--- config.mk ---
export PLATFORM = ihp-sg13g2
export DESIGN_NAME = seq_priority_encoder_flat
export DESIGN_NICKNAME = d
export VERILOG_FILES = /design/src/rtl/seq_priority_encoder_pkg.sv /design/src/rtl/seq_priority_encoder_if.sv /design/src/rtl/seq_priority_encoder_lsb.sv /design/src/rtl/seq_priority_encoder.sv /design/src/flat_wrapper.sv
export SDC_FILE = /design/constraint.sdc
export NUM_CORES = 1
export LEC_CHECK = 0
export CAP_MARGIN = 20
export CELL_PAD_IN_SITES_DETAIL_PLACEMENT = 2
export CELL_PAD_IN_SITES_GLOBAL_PLACEMENT = 2
export CORE_AREA = 35 35 98 101
export CTS_BUF_LIST = sg13g2_buf_16
export DETAILED_ROUTE_END_ITERATION = 8
export DIE_AREA = 0 0 133 136
export DONT_BUFFER_PORTS = 1
export GPL_ROUTABILITY_DRIVEN = 0
export PLACE_DENSITY = 0.63
export SYNTH_ARGS = -nofsm -noshare
export SYNTH_HDL_FRONTEND = slang
export SYNTH_HIERARCHICAL = 1
export SYNTH_SLANG_ARGS = --single-unit
export TNS_END_PERCENT = 1
--- constraint.sdc ---
create_clock -name clk -period 1.4 [get_ports clk]
set_input_delay 0.28 -clock clk [delete_from_list [all_inputs] [get_ports clk]]
set_output_delay 0.28 -clock clk [all_outputs]
set_load 0.01 [all_outputs]
--- src/rtl/seq_priority_encoder_pkg.sv ---
// Shared sizing, FSM state type and lowest-set-bit helper for the sequential priority encoder.
// Consumed by the interface, the index encoder and the top level.
package enc_pkg;

    localparam int N = 8;
    localparam int W = $clog2(N);

    typedef enum logic {
        IDLE  = 1'b0,
        DRAIN = 1'b1
    } enc_state_t;

    // Two's-complement trick: vec & -vec keeps only the lowest set bit.
    function automatic logic [N-1:0] onehot_lsb(input logic [N-1:0] vec);
        return vec & (-vec);
    endfunction

endpackage

--- src/rtl/seq_priority_encoder_if.sv ---
// Request-vector input stream and index output stream of seq_priority_encoder.
// master = producer/consumer side, slave = the encoder.
interface seq_priority_encoder_if;
    import enc_pkg::*;

    logic         in_valid;
    logic [N-1:0] in_vec;
    logic         in_ready;
    logic         out_valid;
    logic [W-1:0] out_idx;
    logic         out_last;
    logic         out_ready;
    logic         busy;

    modport master (
        output in_valid,
        output in_vec,
        output out_ready,
        input  in_ready,
        input  out_valid,
        input  out_idx,
        input  out_last,
        input  busy
    );

    modport slave (
        input  in_valid,
        input  in_vec,
        input  out_ready,
        output in_ready,
        output out_valid,
        output out_idx,
        output out_last,
        output busy
    );

endinterface

--- src/rtl/seq_priority_encoder_lsb.sv ---
// Combinational lowest-set-bit index encoder: o_idx is the smallest i with i_vec[i]=1, 0 when empty.
// o_any flags a non-empty vector.
module lsb_index_enc
    import enc_pkg::*;
#(
    parameter int VN = N,
    parameter int VW = W
) (
    input  logic [VN-1:0] i_vec,
    output logic [VW-1:0] o_idx,
    output logic          o_any
);

    // Scanning downward lets the lowest set bit overwrite any higher one.
    always_comb begin
        o_idx = '0;
        for (int i = VN - 1; i >= 0; i--) begin
            if (i_vec[i]) begin
                o_idx = VW'(i);
            end
        end
    end

    assign o_any = |i_vec;

endmodule

--- src/rtl/seq_priority_encoder.sv ---
// Registered 8-to-3 priority encoder: emits each set bit of a captured vector, lowest first, one per handshake.
// Build option ENC_MERGE_EN: OR-merge new vectors into pending and keep in_ready high.
module seq_priority_encoder
    import enc_pkg::*;
(
    input  logic                   clk,
    input  logic                   rst_n,
    seq_priority_encoder_if.slave  bus
);

    logic [N-1:0] r_pending;
    logic [N-1:0] w_pending_nxt;
    logic [N-1:0] w_lsb_onehot;
    logic [N-1:0] w_consumed;
    logic [W-1:0] w_idx;
    logic         w_any;
    logic         w_accept;
    logic         w_consume;
    enc_state_t   r_state;
    enc_state_t   w_state_nxt;

    lsb_index_enc #(
        .VN (N),
        .VW (W)
    ) u_lsb_index_enc (
        .i_vec (r_pending),
        .o_idx (w_idx),
        .o_any (w_any)
    );

    assign w_lsb_onehot = onehot_lsb(r_pending);

`ifdef ENC_MERGE_EN
    assign bus.in_ready = 1'b1;
`else
    assign bus.in_ready = (r_state == IDLE);
`endif

    // Every output field comes from the registered pending vector only.
    assign bus.out_valid = w_any;
    assign bus.out_idx   = w_idx;
    assign bus.out_last  = w_any && (r_pending == w_lsb_onehot);
    assign bus.busy      = w_any;

    assign w_accept   = bus.in_valid && bus.in_ready;
    assign w_consume  = bus.out_valid && bus.out_ready;
    assign w_consumed = w_consume ? w_lsb_onehot : '0;

    always_comb begin
        w_pending_nxt = r_pending;
`ifdef ENC_MERGE_EN
        // A bit consumed and re-offered in the same cycle survives and is emitted again.
        w_pending_nxt = (r_pending & ~w_consumed) | (w_accept ? bus.in_vec : '0);
`else
        if (w_accept) begin
            w_pending_nxt = bus.in_vec;
        end else begin
            w_pending_nxt = r_pending & ~w_consumed;
        end
`endif
    end

    always_comb begin
        w_state_nxt = r_state;
        case (r_state)
            IDLE: begin
                if (w_pending_nxt != '0) begin
                    w_state_nxt = DRAIN;
                end
            end
            DRAIN: begin
                // Leaves only when the last pending bit goes out with nothing merged in behind it.
                if (w_pending_nxt == '0) begin
                    w_state_nxt = IDLE;
                end
            end
            default: w_state_nxt = IDLE;
        endcase
    end

    always_ff @(posedge clk or negedge rst_n) begin
        if (!rst_n) begin
            r_pending <= '0;
            r_state   <= IDLE;
        end else begin
            r_pending <= w_pending_nxt;
            r_state   <= w_state_nxt;
        end
    end

endmodule

--- src/flat_wrapper.sv ---
// flat-port wrapper written by rule: the top's interface ports become plain ports
module seq_priority_encoder_flat import enc_pkg::*;
  (clk, rst_n, bus_in_valid, bus_in_vec, bus_out_ready, bus_in_ready, bus_out_valid, bus_out_idx, bus_out_last, bus_busy);
  seq_priority_encoder_if bus_i ();
  input  logic clk;
  input  logic rst_n;
  input wire logic [$bits(bus_i.in_valid)-1:0] bus_in_valid;
  input wire logic [$bits(bus_i.in_vec)-1:0] bus_in_vec;
  input wire logic [$bits(bus_i.out_ready)-1:0] bus_out_ready;
  output wire logic [$bits(bus_i.in_ready)-1:0] bus_in_ready;
  output wire logic [$bits(bus_i.out_valid)-1:0] bus_out_valid;
  output wire logic [$bits(bus_i.out_idx)-1:0] bus_out_idx;
  output wire logic [$bits(bus_i.out_last)-1:0] bus_out_last;
  output wire logic [$bits(bus_i.busy)-1:0] bus_busy;
  assign bus_i.in_valid = bus_in_valid;
  assign bus_i.in_vec = bus_in_vec;
  assign bus_i.out_ready = bus_out_ready;
  assign bus_in_ready = bus_i.in_ready;
  assign bus_out_valid = bus_i.out_valid;
  assign bus_out_idx = bus_i.out_idx;
  assign bus_out_last = bus_i.out_last;
  assign bus_busy = bus_i.busy;
  seq_priority_encoder u_core (.clk(clk), .rst_n(rst_n), .bus(bus_i));
endmodule
--- ihp-sg13g2_excerpts/config.mk ---
# Excerpt of ihp-sg13g2/config.mk
# The design's config.mk overrides what is set with ?=.
export DONT_USE_CELLS += \
sg13g2_lgcp_1 \
sg13g2_sighold \
sg13g2_slgcp_1 \
sg13g2_dfrbp_2
export MIN_ROUTING_LAYER    ?= Metal2
export MAX_ROUTING_LAYER    ?= Metal5
--- ihp-sg13g2_excerpts/tech.lef ---
# Excerpt of ihp-sg13g2/lef/sg13g2_tech.lef
LAYER Metal2
  TYPE ROUTING ;
  DIRECTION VERTICAL ;
  PITCH 0.48 ;
  WIDTH 0.20 ;
END Metal2
LAYER Metal3
  TYPE ROUTING ;
  DIRECTION HORIZONTAL ;
  PITCH 0.42 ;
  WIDTH 0.20 ;
END Metal3
LAYER Metal4
  TYPE ROUTING ;
  DIRECTION VERTICAL ;
  PITCH 0.48 ;
  WIDTH 0.20 ;
END Metal4
LAYER Metal5
  TYPE ROUTING ;
  DIRECTION HORIZONTAL ;
  PITCH 0.42 ;
  WIDTH 0.20 ;
END Metal5
# Excerpt of ihp-sg13g2/lef/sg13g2_stdcell.lef
SITE CoreSite
  CLASS CORE ;
  SIZE 0.48 BY 3.78 ;
END CoreSite
--- ihp-sg13g2_excerpts/setRC.tcl ---
# Excerpt of ihp-sg13g2/setRC.tcl
# kohm/um and pF/um, for estimates until the routed wires are extracted.
set_layer_rc -layer Metal2 -resistance 2.53519E-03 -capacitance 1.69121E-04
set_layer_rc -layer Metal3 -resistance 1.54329E-03 -capacitance 1.82832E-04
set_layer_rc -layer Metal4 -resistance 6.31424E-04 -capacitance 1.66454E-04
set_layer_rc -layer Metal5 -resistance 6.84051E-04 -capacitance 8.57431E-05
set_wire_rc -signal -resistance 2.07259E-03 -capacitance 1.73072E-04
set_wire_rc -clock -resistance 2.48603E-03 -capacitance 1.44812E-04
--- ihp-sg13g2_excerpts/cells.lib ---
/* An excerpt, not the whole library; the values are those that the flow read. Cells: for some kinds
   of gate, the type with the most total area after synthesis (run 1). It also covers part of the
   worst setup path after layout (run 1). Delay tables are given for some arcs of that path, cut to
   the rows and columns near its slews and loads. Where several tables fit an arc's edges, the
   slowest sets its delay; tables that set no delay on this path are left out. The other tables are
   samples, cut to their first index points. Everything else is left out. */
/* ihp-sg13g2/lib/sg13g2_stdcell_typ_1p20V_25C.lib */
library (sg13g2_stdcell_typ_1p20V_25C) {
  delay_model : table_lookup;
  capacitive_load_unit (1,pf);
  leakage_power_unit : "1pW";
  time_unit : "1ns";
  voltage_unit : "1V";
  input_threshold_pct_fall : 50;
  input_threshold_pct_rise : 50;
  nom_temperature : 25;
  nom_voltage : 1.2;
  output_threshold_pct_fall : 50;
  output_threshold_pct_rise : 50;
  slew_lower_threshold_pct_fall : 20;
  slew_lower_threshold_pct_rise : 20;
  slew_upper_threshold_pct_fall : 80;
  slew_upper_threshold_pct_rise : 80;
  operating_conditions (sg13g2_stdcell_typ_1p20V_25C) {
    process : 1;
    temperature : 25;
    voltage : 1.2;
  }
  lu_table_template (TIMING_DELAY_7x7ds1) {
    variable_1 : input_net_transition;
    variable_2 : total_output_net_capacitance;
  }
  power_lut_template (passive_POWER_7x1ds1) {
    variable_1 : input_transition_time;
  }
  cell (sg13g2_a21o_1) {
    area : 12.7008;
    pin (X) {
      direction : "output";
      function : "((A1*A2)+B1)";
      max_capacitance : 0.3;
      timing () {
        related_pin : "B1";
        timing_sense : positive_unate;
        timing_type : combinational;
        when : "(A1 * !A2)";
        cell_fall (TIMING_DELAY_7x7ds1) {
          index_1 ("0.0186, 0.0966");
          index_2 ("0.001, 0.0234");
          values ( \
            "0.0901402, 0.154753", \
            "0.12255, 0.187535" \
          );
        }
      }
    }
    pin (A1) {
      direction : "input";
      capacitance : 0.00271758;
    }
    pin (A2) {
      direction : "input";
      capacitance : 0.00280734;
    }
    pin (B1) {
      direction : "input";
      capacitance : 0.00263163;
    }
  }
  cell (sg13g2_a21oi_1) {
    area : 9.072;
    cell_leakage_power : 114.477;
    pin (Y) {
      direction : "output";
      function : "!((A1*A2)+B1)";
      max_capacitance : 0.3;
    }
    pin (A1) {
      direction : "input";
      capacitance : 0.00301392;
    }
    pin (A2) {
      direction : "input";
      capacitance : 0.00304949;
    }
    pin (B1) {
      direction : "input";
      capacitance : 0.00287829;
    }
  }
  cell (sg13g2_a21oi_2) {
    area : 14.5152;
    pin (Y) {
      direction : "output";
      function : "!((A1*A2)+B1)";
      max_capacitance : 0.6;
      timing () {
        related_pin : "A1";
        timing_sense : negative_unate;
        timing_type : combinational;
        cell_rise (TIMING_DELAY_7x7ds1) {
          index_1 ("0.0186, 0.0966");
          index_2 ("0.001, 0.0468, 0.078");
          values ( \
            "0.0426892, 0.17852, 0.269002", \
            "0.0672979, 0.210893, 0.301835" \
          );
        }
      }
    }
    pin (A1) {
      direction : "input";
      capacitance : 0.00581304;
    }
    pin (A2) {
      direction : "input";
      capacitance : 0.00608028;
    }
    pin (B1) {
      direction : "input";
      capacitance : 0.00564011;
    }
  }
  cell (sg13g2_dfrbpq_1) {
    area : 48.9888;
    cell_leakage_power : 510.516;
    pin (Q) {
      direction : "output";
      function : "IQ";
      max_capacitance : 0.3;
      timing () {
        related_pin : "CLK";
        timing_sense : non_unate;
        timing_type : rising_edge;
        cell_fall (TIMING_DELAY_7x7ds1) {
          index_1 ("0.0186, 0.0966, 0.174");
          index_2 ("0.0234, 0.039");
          values ( \
            "0.209118, 0.243731", \
            "0.246853, 0.281603", \
            "0.272107, 0.306819" \
          );
        }
      }
    }
    pin (CLK) {
      direction : "input";
      capacitance : 0.00276968;
      internal_power () {
        rise_power (passive_POWER_7x1ds1) {
          index_1 ("0.0186, 0.0966");
          values ( \
            "0.0110468, 0.0106605" \
          );
        }
      }
    }
    pin (D) {
      direction : "input";
      capacitance : 0.00141962;
    }
    pin (RESET_B) {
      direction : "input";
      capacitance : 0.00508666;
    }
    ff (IQ,IQN) {
      clear : "RESET_B'";
      clocked_on : "CLK";
      next_state : "D";
    }
  }
  cell (sg13g2_nand2_1) {
    area : 7.2576;
    cell_leakage_power : 81.2456;
    pin (Y) {
      direction : "output";
      function : "!(A*B)";
      max_capacitance : 0.3;
      timing () {
        related_pin : "B";
        timing_sense : negative_unate;
        timing_type : combinational;
        cell_fall (TIMING_DELAY_7x7ds1) {
          index_1 ("0.0966, 0.174");
          index_2 ("0.001, 0.0234");
          values ( \
            "0.0596944, 0.16506", \
            "0.0739712, 0.196359" \
          );
        }
      }
    }
    pin (A) {
      direction : "input";
      capacitance : 0.00288593;
    }
    pin (B) {
      direction : "input";
      capacitance : 0.00297812;
    }
  }
  cell (sg13g2_nor2_1) {
    area : 7.2576;
    pin (Y) {
      direction : "output";
      function : "!(A+B)";
      max_capacitance : 0.3;
      timing () {
        related_pin : "B";
        timing_sense : negative_unate;
        timing_type : combinational;
        cell_rise (TIMING_DELAY_7x7ds1) {
          index_1 ("0.0186, 0.0966");
          index_2 ("0.001, 0.0234");
          values ( \
            "0.0354437, 0.167884", \
            "0.0583183, 0.203188" \
          );
        }
      }
    }
    pin (A) {
      direction : "input";
      capacitance : 0.00304068;
    }
    pin (B) {
      direction : "input";
      capacitance : 0.00291906;
    }
  }
  cell (sg13g2_nor2b_1) {
    area : 9.072;
    cell_leakage_power : 130.258;
    pin (Y) {
      direction : "output";
      function : "!(A+!B_N)";
      max_capacitance : 0.3;
    }
    pin (A) {
      direction : "input";
      capacitance : 0.00292348;
    }
    pin (B_N) {
      direction : "input";
      capacitance : 0.00226593;
    }
  }
  cell (sg13g2_o21ai_1) {
    area : 9.072;
    cell_leakage_power : 126.64;
    pin (Y) {
      direction : "output";
      function : "!((A1+A2)*B1)";
      max_capacitance : 0.3;
    }
    pin (A1) {
      direction : "input";
      capacitance : 0.00337155;
    }
    pin (A2) {
      direction : "input";
      capacitance : 0.0033406;
    }
    pin (B1) {
      direction : "input";
      capacitance : 0.00320963;
    }
  }
  cell (sg13g2_or4_1) {
    area : 14.5152;
    pin (X) {
      direction : "output";
      function : "(A+B+C+D)";
      max_capacitance : 0.3;
      timing () {
        related_pin : "B";
        timing_sense : positive_unate;
        timing_type : combinational;
        cell_fall (TIMING_DELAY_7x7ds1) {
          index_1 ("0.0966, 0.174, 0.3294");
          index_2 ("0.001, 0.0234, 0.039");
          values ( \
            "0.207851, 0.294941, 0.336359", \
            "0.227657, 0.315357, 0.35701", \
            "0.258387, 0.349032, 0.391333" \
          );
        }
      }
    }
    pin (A) {
      direction : "input";
      capacitance : 0.00258785;
    }
    pin (B) {
      direction : "input";
      capacitance : 0.00249715;
    }
    pin (C) {
      direction : "input";
      capacitance : 0.00246439;
    }
    pin (D) {
      direction : "input";
      capacitance : 0.00238229;
    }
  }
}
== Word-level counts from Yosys, hierarchy flattened ==
Index checks and enable logic that the tools add are counted.

* $add $sub $neg: 1
* Eq/ne operators: 1
* Mux-type cells: 13
* Bitwise gates (word level): 4
* Reductions and logical operators: 6

{| class="wikitable"
|+ Operators with widths
! operator !! count
|-
| 2-to-1 mux 3 bit || 8
|-
| AND 8 bit || 2
|-
| 2-to-1 mux 8 bit || 2
|-
| == test 8 bit || 1
|-
| zero test 8 bit || 1
|-
| negator 8 bit || 1
|-
| inverter 8 bit || 1
|-
| nonzero test 8 bit || 1
|-
| OR reduction 8 bit || 1
|-
| logical AND 1 bit || 3
|-
| 2-to-1 mux 1 bit || 2
|-
| case mux 1 bit (2 select lines) || 1
|-
| inverter 1 bit || 1
|}

* Bits in registers: 9
* Input bits: 12
* Output and inout port bits: 7
* Logic and storage cells: 27

== Longest topological paths before layout ==
Gate-level depths: netlist (run 1).

* Word-level depth: 9
* Mapped depth: 8
* Depth with buffers taken out: 8

== Cells and area by module ==
Netlist (run 1), hierarchy kept.

{| class="wikitable"
|+ Modules (own cells, without submodules)
! module !! times used !! cells each !! area each (µm²) !! sequential area each (µm²)
|-
| seq_priority_encoder || 1 || 69 || 1005.1 || 440.9
|-
| lsb_index_enc || 1 || 16 || 154.2 || 0.0
|}

== Least setup slack after synthesis (run 1) ==
Ideal clock, no wire load.

* Kind: register -> register
* Start: register u_core.r_pending[2]
* End: register u_core.r_state
* Setup time: 0.124 ns
* Arrival time: 1.043 ns
* Required time: 1.276 ns
* Slack: 0.233 ns
* Stages on the path, launching flop included: 9
* Buffers on the path: 0
* Period minus slack after synthesis: 1.167 ns
* Cells stage by stage: dfrbpq_1 nor2_2 nor2b_2 nand2_1 nand2_2 or2_1 o21ai_1 nand3b_1 or4_1

* Word-level cells in the longest chain between the ends: 9
* Elaborated cells between the ends (all ways): 13
* Those cells by class: 1 x add/sub; 5 x mux; 3 x bitwise; 4 x reduce/logical

{| class="wikitable"
|+ RTL lines
! element !! line !! source
|-
| start, declared || seq_priority_encoder.sv:11 || <nowiki>logic [N-1:0] r_pending;</nowiki>
|-
| start signal, assigned || seq_priority_encoder.sv:86 || <nowiki>r_pending <= w_pending_nxt;</nowiki>
|-
| OR reduction 8 bit (*) || seq_priority_encoder_lsb.sv:24 || <nowiki>assign o_any = |i_vec;</nowiki>
|-
| via bus_busy || flat_wrapper.sv:14 || <nowiki>output wire logic [$bits(bus_i.busy)-1:0] bus_busy;</nowiki>
|-
| logical AND 1 bit (*) || seq_priority_encoder.sv:46 || <nowiki>assign w_consume = bus.out_valid && bus.out_ready;</nowiki>
|-
| 2-to-1 mux 8 bit (*) || seq_priority_encoder.sv:47 || <nowiki>assign w_consumed = w_consume ? w_lsb_onehot : '0;</nowiki>
|-
| inverter 8 bit (*) || seq_priority_encoder.sv:58 || <nowiki>w_pending_nxt = r_pending & ~w_consumed;</nowiki>
|-
| AND 8 bit (*) || seq_priority_encoder.sv:58 ||
|-
| 2-to-1 mux 8 bit (*) || seq_priority_encoder.sv:55 || <nowiki>if (w_accept) begin</nowiki>
|-
| zero test 8 bit or nonzero test 8 bit (tied branches) || seq_priority_encoder.sv:73, seq_priority_encoder.sv:67 ||
|-
| 2-to-1 mux 1 bit, on equally long branches || seq_priority_encoder.sv:73, seq_priority_encoder.sv:67 ||
|-
| case mux 1 bit (2 select lines) (*) || seq_priority_encoder.sv:65 || <nowiki>case (r_state)</nowiki>
|-
| via u_core.w_state_nxt || seq_priority_encoder.sv:20 || <nowiki>enc_state_t w_state_nxt;</nowiki>
|-
| end signal, assigned || seq_priority_encoder.sv:87 || <nowiki>r_state <= w_state_nxt;</nowiki>
|-
| end, declared || seq_priority_encoder.sv:19 || <nowiki>enc_state_t r_state;</nowiki>
|}

Mark *: on every way through the listed nets, which the timed path passes. The rest lies on a longest branch.

== Worst setup path in the final report (run 1) ==
* Start: register u_core.r_pending[0]
* End: output bus_out_last

* Word-level cells in the longest chain between the ends: 4
* Elaborated cells between the ends (all ways): 5
* Those cells by class: 1 x add/sub; 1 x eq/ne; 1 x bitwise; 2 x reduce/logical

{| class="wikitable"
|+ RTL lines
! element !! line !! source
|-
| negator 8 bit || seq_priority_encoder_pkg.sv:15 || <nowiki>return vec & (-vec);</nowiki>
|-
| AND 8 bit || seq_priority_encoder_pkg.sv:15 ||
|-
| == test 8 bit || seq_priority_encoder.sv:42 || <nowiki>assign bus.out_last = w_any && (r_pending == w_lsb_onehot);</nowiki>
|-
| logical AND 1 bit (*) || seq_priority_encoder.sv:42 ||
|-
| end, declared || flat_wrapper.sv:13 || <nowiki>output wire logic [$bits(bus_i.out_last)-1:0] bus_out_last;</nowiki>
|}

Mark *: on every way between the ends. The rest lies on a longest branch, timed or not.

== The excerpt's cells in the synthesized netlist (run 1) ==
{| class="wikitable"
|+ Cells by type
! cell type !! count !! area (µm²)
|-
| dfrbpq_1 || 9 || 440.9
|-
| o21ai_1 || 16 || 145.2
|-
| nand2_1 || 10 || 72.6
|-
| a21oi_1 || 5 || 45.4
|-
| nor2b_1 || 5 || 45.4
|-
| a21o_1 || 3 || 38.1
|-
| nor2_1 || 4 || 29.0
|-
| or4_1 || 2 || 29.0
|-
| other types (18) || 31 || 313.9
|-
| all cells || 85 || 1159.4
|}

== Cell delays on the worst setup path of the routed design (run 1) ==
Extracted parasitics: loads include the wires, and delays are computed at the effective capacitance, not at the whole load.

* Kind: register -> output
* Clock arrival at the launching flip-flop: 0.1191 ns

{| class="wikitable"
|+ Arc by arc
! cell type !! arc !! edges !! input wire delay (ns) !! input transition (ns) !! fanout !! load (pF) !! arc delay (ns)
|-
| dfrbpq_1 || CLK->Q || rise->fall || 0.0000 || 0.0204 || 8 || 0.0304 || 0.2253
|-
| or4_1 || B->X || fall->fall || 0.0002 || 0.0985 || 3 || 0.0141 || 0.2592
|-
| nor2_1 || B->Y || fall->rise || 0.0002 || 0.0777 || 2 || 0.0091 || 0.1039
|-
| nand2_1 || B->Y || rise->fall || 0.0001 || 0.0978 || 1 || 0.0042 || 0.0750
|-
| a21o_1 || B1->X || fall->fall || 0.0000 || 0.0434 || 1 || 0.0068 || 0.1171
|-
| a21oi_2 || A1->Y || fall->rise || 0.0001 || 0.0380 || 1 || 0.0137 || 0.0870
|}

* Arrival time: 0.9876 ns
* Required time: 1.1200 ns
* Slack: 0.1324 ns

==> impl_metrics.yaml, run 1 <==
final_layout:
  n_fill_cell: 270
  diodes: 0
  drive_gt1_share_pct: 11.96
  nNetsFinal: 105
  seq_area_sq_um: 440.9
  multi_input_area_sq_um: 678.6
  syn_to_final_growth_pct: 14.40
timing:
  drv_fanout: 0
  rsz0062_at_grt: "no"
  tightest_slew_ns: 0.1931
  fmax_mhz: 788.9
  drv_slew: 0
  fin_skew_ns: 0.001352
  finalCritPeriodShare_pct: 90.54
  hold_viol: 0
  period_minus_slack_ns: 1.268
  slew_headroom_pct: 92.30
  tns_ns: 0
  setup_viol_count_final: 0
worst_setup_path:
  timing.rr.end: "u_core/r_state"
  r2r_start: "u_core/r_pending[0]"
  cp-end-kind: "output pin"
  arrival_ns: 0.99
  reg2reg_depth: 8
  r2r_slack_ns: 0.14
  setup.worst_path.start: "u_core/r_pending[0]"
  critPathKind: "reg -> out"
  start_kind: "flip-flop"
  cpMaxStageDelayCell: "or4_1"
  cp_max_fo: 8
  cp-endpoint: "bus_out_last"
  critPathMaxStageDelay_ns: 0.26
  crit_chain: "or4_1 > nor2_1 > nand2_1 > a21o_1 > a21oi_2"
  cp.required_ns: 1.12
grt:
  grt_start_max_net_pins: 10
  grt_remaining_overflow: 0
  grt_use_total_pct: 2.413
  grt_pass1_vias: 682
  grt_first_pass_wirelength_um: 4708
  antenna_found_initial: 0
routing:
  drtIter0Drc: 23
  drt-total-wl_um: 3164
  ant_nets: 0
  drc_errors: 0
  metal2Wirelength_um: 1750
  wl_metal4_um: 0
  top_layer_used: "Metal3"
  wl_metal3_um: 1414
  wl_per_cell_um: 34.39
  first_pass_iters: 2
  vias_per_cell: 6.663
  via_count: 613
yosys:
  avgSynthCellArea_sq_um: 13.64
  synthCells: 85
  synth_seq_area_share_pct: 38.03
  yosysTopAreaCellShare_pct: 38.03
  yosysTopAreaCell: "dfrbpq_1"
  syn-cell-area_sq_um: 1159
  yosys-top-cells-area: "dfrbpq_1 (38%), o21ai_1 (13%), nand2_1 (6.3%), a21oi_1 (3.9%), nor2b_1 (3.9%)"
  synth.distinct_cells: 26
  yosys_warnings: 5
  syn-num-nets: 97
  ys_ff_latch: 9
floorplan:
  io_pins: 19
  coreArea_sq_um: 3803
  die_area_sq_um: 18090
  nWellTaps: 0
  fp-row-count: 16
  die_h_um: 136
  start_util_pct: 30.49
  die_w_um: 133
clocking:
  clockBufferDepth: 2
  cts_tree: "built"
  numClockSinks: 9
  cts_buffers: 3
  postCtsHoldBufs: 0
  clk_pin_slew_ns: 0.02
  h-tree-depth: 1
  cts-root-buf: "buf_16"
  clk_latency_ns: 0.12
placement:
  place_hpwl_um: 2645
  io_buffers: 0
job:
  max_cap_viol_count: 0
min_path:
  hold_path.class: "in -> async"
status:
  status: "completed"
through the flow:
stage	instances	hold slack (ns)	util, %	worst slack, ns	instance area [sq um]
detailed placement	88	0.3699	31.01	0.1555	1179
global route	92	0.2571	34.88	0.02496	1326
global placement	88	0.3527	31.01	0.2001	1179
CTS	92	0.2534	34.73	0.06873	1321
finish	92	0.2572	34.88	0.1324	1326
floorplan	85	0.3157	-	0.2333	1159
logic make-up (layout without fill, tap and decap cells):
family,Yosys count,in the layout,share of synthesized area (%)
buffers and inverters,7,14,3.912
AOI/OAI and AO/OA,26,26,21.91
and+or+nand+nor,43,43,36.15
DFF,9,9,38.03
per-layer routing:
layer | vias to the layer above | track usage, %
Metal5 | - | 0
Metal4 | 0 | 0
Metal3 | 0 | 3.713
Metal2 | 292 | 6.237
Metal1 | 321 | -
final cells by class:
cell class	instances	area share (%)
clock inverters	1	0.4104
repair buffers	6	3.283
flip-flops and latches	9	33.24
inverters	4	1.642
multi-input cells	69	51.16
clock buffers	3	10.26
worst max-delay path: cells and delay by family, from the launching register on:
kind,cells,cell delay (ns)
flip-flops,1,0.23
AND/OR/NAND/NOR,3,0.44
AO/OA/AOI/OAI,2,0.21
state kept, by name, summed over array words and instances (netlist names):
register / count
u_core/r_pending: 8
u_core/r_state: 1
worst min path at each step:
stage / start / to / depth (start not counted)
after floorplan: u_core/r_pending[1] / u_core/r_pending[1] / 2
after global placement: u_core/r_pending[0] / u_core/r_pending[0] / 2
after detailed placement: u_core/r_pending[1] / u_core/r_pending[1] / 2
after CTS: bus_in_vec[5] / u_core/r_pending[5] / 2
after global routing: rst_n / u_core/r_pending[2] / 0
final: rst_n / u_core/r_pending[2] / 0
cells in the mapped netlist, drive strengths merged:
master	instances
a21oi	5
buf	3
nor2	5
nor3	6
a22oi	1
nor4	1
and2	3
or2	3
nand2	11
or4	3
a21o	3
dfrbpq	9
o21ai	16
nand3	2
a221oi	1
nand3b	1
nor2b	6
nand2b	2
inv	4
cell usage in the layout (no fill, tap or decap), drive strengths merged:
| cell | count |
|---|---|
| a21o | 3 |
| a21oi | 5 |
| a221oi | 1 |
| a22oi | 1 |
| and2 | 3 |
| buf | 9 |
| dfrbpq | 9 |
| inv | 5 |
| nand2 | 11 |
| nand2b | 2 |
| nand3 | 2 |
| nand3b | 1 |
| nor2 | 5 |
| nor2b | 6 |
| nor3 | 6 |
| nor4 | 1 |
| o21ai | 16 |
| or2 | 3 |
| or4 | 3 |
what timing repair did:
action | 4_1_cts | 5_1_grt
endpoints found under the setup margin | 0 | 1
setup buffers | 0 | 0
gates resized for setup | 0 | 1
Power of run 1 is left out: the tool's default activity adds up to more than one toggle a clock period on the data nets, which glitch-free logic cannot reach.
==> run 2, diff against run 1 <==
--- a/config.mk
+++ b/config.mk
@@ -10,13 +10,13 @@
 export CELL_PAD_IN_SITES_GLOBAL_PLACEMENT = 2
 export CORE_AREA = 35 35 98 101
 export CTS_BUF_LIST = sg13g2_buf_16
+export CTS_CLUSTER_SIZE = 6
 export DETAILED_ROUTE_END_ITERATION = 8
 export DIE_AREA = 0 0 133 136
 export DONT_BUFFER_PORTS = 1
 export GPL_ROUTABILITY_DRIVEN = 0
-export PLACE_DENSITY = 0.63
+export PLACE_DENSITY = 0.64
 export SYNTH_ARGS = -nofsm -noshare
 export SYNTH_HDL_FRONTEND = slang
-export SYNTH_HIERARCHICAL = 1
 export SYNTH_SLANG_ARGS = --single-unit
 export TNS_END_PERCENT = 1
==> impl_metrics.yaml, run 2 <==
power_and_ir_drop:
  p_per_area_nw_per_um2: 1164
  share_comb_of_total_power_pct: 36.0
  ir_worst_vdd_mv: 5.428
  swShare_pct: 33.50
  leakagePower_nw: 159.3
  clock_power_share_pct: 27.2
  power.switching_mw: 0.5037
  power.internal_mw: 0.9999
  seqPwrFrac_pct: 36.8
worst_setup_path:
  cp_max_fo: 6
  arrival_ns: 1.03
  start_kind: "flip-flop"
  critPathMaxStageDelay_ns: 0.29
  r2r_start: "u_core.r_pending[0]"
  cp.required_ns: 1.12
  cp_num_buf_inv: 0
  cp_top_family: "simple AND/OR/NAND/NOR gates"
  crit_chain: "or4_1 > and2_1 > nor4_1 > a22oi_1"
  critPathKind: "reg -> out"
  cp-end-kind: "output pin"
  cpMaxStageDelayCell: "or4_1"
  path_depth: 4
  timing.rr.end: "u_core.r_state"
  r2r_slack_ns: 0.31
  reg2reg_depth: 5
timing:
  drv_slew: 0
  finalCritPeriodShare_pct: 93.49
  tns_ns: 0
  setup_viol_count_final: 0
  setup_ws_ns: 0.09115
  fin_skew_ns: 0.0004328
  fmax_mhz: 764.0
  slew_headroom_pct: 90.65
  period_minus_slack_ns: 1.309
  drv_fanout: 0
  tightest_slew_ns: 0.2345
  hold_viol: 0
  rsz0062_at_grt: "no"
clocking:
  postCtsSetupRepairBufs: 0
  ctsResizeCount: 0
  numClockSinks: 9
  cts-root-buf: "buf_16"
  cts_buffers: 3
  clk_pin_slew_ns: 0.02
  clockBufferDepth: 2
  h-tree-depth: 1
  clk_latency_ns: 0.12
  postCtsHoldBufs: 0
  cts_tree: "built"
min_path:
  hold_path.class: "in -> async"
yosys:
  yosysTopAreaCell: "dfrbpq_1"
  yosysTopAreaCellShare_pct: 38.21
  ys_ff_latch: 9
  synthCells: 88
  yosys-top-cells-area: "dfrbpq_1 (38%), o21ai_1 (7.9%), nor2_1 (5.0%), nor4_1 (4.7%), a21oi_1 (4.7%)"
  synthFlopType: "dfrbpq_1"
  yosys_warnings: 1
  avgSynthCellArea_sq_um: 13.11
  synth_seq_area_share_pct: 38.21
  syn-cell-area_sq_um: 1154
  synth.most_common_cell: "o21ai_1"
  synthTopCellsByCount: "o21ai_1 (10), dfrbpq_1 (9), inv_1 (8), nor2_1 (8)"
  syn-num-nets: 100
  synth.distinct_cells: 22
routing:
  top_layer_used: "Metal4"
  drc_errors: 0
  wl_metal3_um: 1289
  wl_per_cell_um: 30.95
  drtIter0Drc: 20
  vias_per_cell: 6.677
  via_count: 621
  drt-total-wl_um: 2878
  ant_nets: 0
  metal2Wirelength_um: 1578
  first_pass_iters: 4
  wl_metal4_um: 10
floorplan:
  die_area_sq_um: 18090
  io_pins: 19
  die_w_um: 133
  die_h_um: 136
  nWellTaps: 0
  coreArea_sq_um: 3803
  fp-row-count: 16
  start_util_pct: 30.34
job:
  max_cap_viol_count: 0
status:
  status: "completed"
placement:
  dp_worst_setup_slack_ns: 0.2023
  place_hpwl_um: 2440
  io_buffers: 0
  dpl_cell_area_sq_um: 1150
grt:
  grt_first_pass_wirelength_um: 4248
  grt_pass1_vias: 656
  grt_start_max_net_pins: 10
  antenna_found_initial: 0
  grt_use_total_pct: 2.159
  grt_remaining_overflow: 0
final_layout:
  syn_to_final_growth_pct: 11.95
  largest_reg_flops: 8
  drive_gt1_share_pct: 4.301
  diodes: 0
  nNetsFinal: 106
  final_common_cell: "o21ai_1"
  reg_top3: "u_core.r_pending (8), u_core.r_state (1)"
  regMostFlops: "u_core.r_pending"
  layout_common_cells: "o21ai_1 (10), inv_1 (9), dfrbpq_1 (9)"
  fin_area_sq_um: 1292
-- run 2: worst max path at each step --
stage	end	slack, ns	startpoint
floorplan	bus_out_last	0.32	u_core.r_pending[0]
global route	bus_out_last	0.02	u_core.r_pending[3]
global placement	bus_out_last	0.25	u_core.r_pending[3]
finish	bus_out_last	0.09	u_core.r_pending[3]
CTS	bus_out_last	0.07	u_core.r_pending[3]
detailed placement	bus_out_last	0.20	u_core.r_pending[3]
-- run 2: cell type report --
type,instances,area (sq um)
clock inverters,1,5.443
multi-input cells,67,629.6
clock buffers,3,136.1
inverters,8,43.55
repair buffers,5,36.29
flip-flops and latches,9,440.9
fillers,277,2511
-- run 2: power groups by stage --
stage | clock network (mW) | registers (mW) | logic, mW
after CTS | 0.412 | 0.553 | 0.564
after detailed placement | 0 | 0.555 | 0.561
after global placement | 0 | 0.551 | 0.563
final | 0.409 | 0.553 | 0.541
after floorplan | 0 | 0.531 | 0.452
after global routing | 0.423 | 0.564 | 0.620
-- run 2: metrics by stage --
stage	util (%)	total power [mW]	instances	hold slack, ns
6_report	33.97	1.504	93	0.2566
2_1_floorplan	-	0.9832	88	0.3237
3_5_place_dp	30.25	1.117	89	0.3569
4_1_cts	33.97	1.528	93	0.2533
5_1_grt	33.97	1.607	93	0.2524
3_3_place_gp	30.25	1.114	89	0.3539
-- run 2: kinds of logic (layout without fill, tap and decap cells) --
family | after synthesis | count (layout) | synth area share [%]
AO/OA/AOI/OAI | 23 | 23 | 20.28
buffers and inverters | 12 | 17 | 7.233
flip-flops | 9 | 9 | 38.21
AND/OR/NAND/NOR | 44 | 44 | 34.28
-- run 2: routing by layer --
metal   vias up  track usage (%)
Metal5        -                0
Metal2      291            5.477
Metal1      326                -
Metal4        0          0.02535
Metal3        4            3.381
(Power assumes the default switching activity.)
==> run 3, diff against run 2 <==
--- a/config.mk
+++ b/config.mk
@@ -6,8 +6,6 @@
 export NUM_CORES = 1
 export LEC_CHECK = 0
 export CAP_MARGIN = 20
-export CELL_PAD_IN_SITES_DETAIL_PLACEMENT = 2
-export CELL_PAD_IN_SITES_GLOBAL_PLACEMENT = 2
 export CORE_AREA = 35 35 98 101
 export CTS_BUF_LIST = sg13g2_buf_16
 export CTS_CLUSTER_SIZE = 6
@@ -15,7 +13,7 @@
 export DIE_AREA = 0 0 133 136
 export DONT_BUFFER_PORTS = 1
 export GPL_ROUTABILITY_DRIVEN = 0
-export PLACE_DENSITY = 0.64
+export PLACE_DENSITY = 0.41
 export SYNTH_ARGS = -nofsm -noshare
 export SYNTH_HDL_FRONTEND = slang
 export SYNTH_SLANG_ARGS = --single-unit
==> impl_metrics.yaml, run 3 (synthesis gave the netlist of run 2 again) <==
routing:
  ant_nets: 0
  metal2Wirelength_um: 1290
  via_count: 653
  drc_errors: 0
  drtIter0Drc: 21
  wl_per_cell_um: 30.36
  wl_metal3_um: 1461
  first_pass_iters: 4
  vias_per_cell: 7.098
  drt-total-wl_um: 2793
  wl_metal4_um: 42
timing:
  setup_viol_count_final: 0
  drv_slew: 0
  slew_headroom_pct: 89.53
  rsz0062_at_grt: "no"
  period_minus_slack_ns: 1.309
  tns_ns: 0
  setup_ws_ns: 0.09052
  fmax_mhz: 763.7
  hold_viol: 0
  drv_fanout: 0
  fin_skew_ns: 0.0003262
  finalCritPeriodShare_pct: 93.53
  tightest_slew_ns: 0.2626
worst_setup_path:
  cp_max_fo: 7
  critPathKind: "reg -> out"
  r2r_slack_ns: 0.32
  arrival_ns: 1.03
  setup.worst_path.start: "u_core.r_pending[0]"
  start_kind: "flip-flop"
  cp-endpoint: "bus_out_last"
  cp.required_ns: 1.12
  timing.rr.end: "u_core.r_state"
  reg2reg_depth: 5
  cp-end-kind: "output pin"
  r2r_start: "u_core.r_pending[4]"
clocking:
  clockBufferDepth: 2
  cts-root-buf: "buf_16"
  numClockSinks: 9
  h-tree-depth: 1
  ctsResizeCount: 0
  cts_tree: "built"
  cts_buffers: 3
  clk_pin_slew_ns: 0.02
  postCtsSetupRepairBufs: 0
  postCtsHoldBufs: 0
  clk_latency_ns: 0.12
final_layout:
  reg_top3: "u_core.r_pending (8), u_core.r_state (1)"
  regMostFlops: "u_core.r_pending"
  syn_to_final_growth_pct: 11.32
  diodes: 0
  drive_gt1_share_pct: 4.348
  multi_input_area_sq_um: 629.6
  final_common_cell: "o21ai_1"
  seq_area_sq_um: 440.9
  n_fill_cell: 260
  nNetsFinal: 105
  largest_reg_flops: 8
  layout_common_cells: "o21ai_1 (10), inv_1 (9), dfrbpq_1 (9)"
grt:
  grt_start_max_net_pins: 10
  antenna_found_initial: 0
  grt_pass1_vias: 644
  grt_use_total_pct: 2.087
  grt_first_pass_wirelength_um: 4190
  grt_remaining_overflow: 0
power_and_ir_drop:
  seqPwrFrac_pct: 36.7
  share_comb_of_total_power_pct: 36.1
  power.internal_mw: 0.9973
  swShare_pct: 33.26
  finalPower_mw: 1.495
  leakagePower_nw: 161.6
  power.switching_mw: 0.4971
  ir_worst_vdd_mv: 7.224
  p_per_area_nw_per_um2: 1163
  clock_power_share_pct: 27.1
job:
  max_cap_viol_count: 0
placement:
  io_buffers: 0
  place_hpwl_um: 2354
  dp_worst_setup_slack_ns: 0.2015
status:
  status: "completed"
floorplan:
  die_area_sq_um: 18090
  die_w_um: 133
  die_h_um: 136
  io_pins: 19
  start_util_pct: 30.34
  coreArea_sq_um: 3803
  fp-row-count: 16
  nWellTaps: 0
min_path:
  hold_path.class: "in -> async"
run 3: cell types whose count changed in the layout (fill, tap and decap cells not counted), sizes merged:
cell,delta
buf,-1
run 3: how the worst min path moves through the flow:
stage,startpoint,end,depth (start not counted)
2_1_floorplan,u_core.r_pending[1],u_core.r_pending[1],2
3_3_place_gp,u_core.r_pending[0],u_core.r_pending[0],2
3_5_place_dp,u_core.r_pending[0],u_core.r_pending[0],2
4_1_cts,bus_in_vec[5],u_core.r_pending[5],2
5_1_grt,rst_n,u_core.r_state,0
6_report,rst_n,u_core.r_state,0
run 3: area by class of cell:
class / count / share of cell area [%]
clock buffers: 3 / 10.59
clock inverters: 1 / 0.4237
inverters: 8 / 3.390
multi-input cells: 67 / 49.01
flip-flops and latches: 9 / 34.32
repair buffers: 4 / 2.260
run 3: worst max-delay path, stage by stage, from the launching register on:
cell and delay, ns:
dfrbpq_1 0.22, or4_1 0.27, and2_1 0.10, nor4_1 0.16
a22oi_1 0.16
run 3: per-stage QoR:
step / instance area [sq um] / hold WS, ns / utilization, % / instances
floorplan: 1154 / 0.3237 / - / 88
global placement: 1143 / 0.3615 / 30.06 / 88
detailed placement: 1143 / 0.3624 / 30.06 / 88
CTS: 1285 / 0.2531 / 33.78 / 92
global route: 1285 / 0.2543 / 33.78 / 92
finish: 1285 / 0.2560 / 33.78 / 92
run 3: power groups by stage:
stage | clock [mW] | combinational (mW) | sequential [mW]
final | 0.405 | 0.540 | 0.549
after global routing | 0.420 | 0.621 | 0.563
after CTS | 0.411 | 0.559 | 0.550
after detailed placement | 0 | 0.556 | 0.551
after global placement | 0 | 0.558 | 0.554
after floorplan | 0 | 0.452 | 0.531
run 3: per-layer routing:
| metal | GRT usage [%] | share of wire, % | vias to the layer above |
|---|---|---|---|
| Metal1 | - | - | 323 |
| Metal2 | 4.640 | 46 | 320 |
| Metal3 | 3.791 | 52 | 10 |
| Metal4 | 0 | 1.5 | 0 |
| Metal5 | 0 | 0 | - |
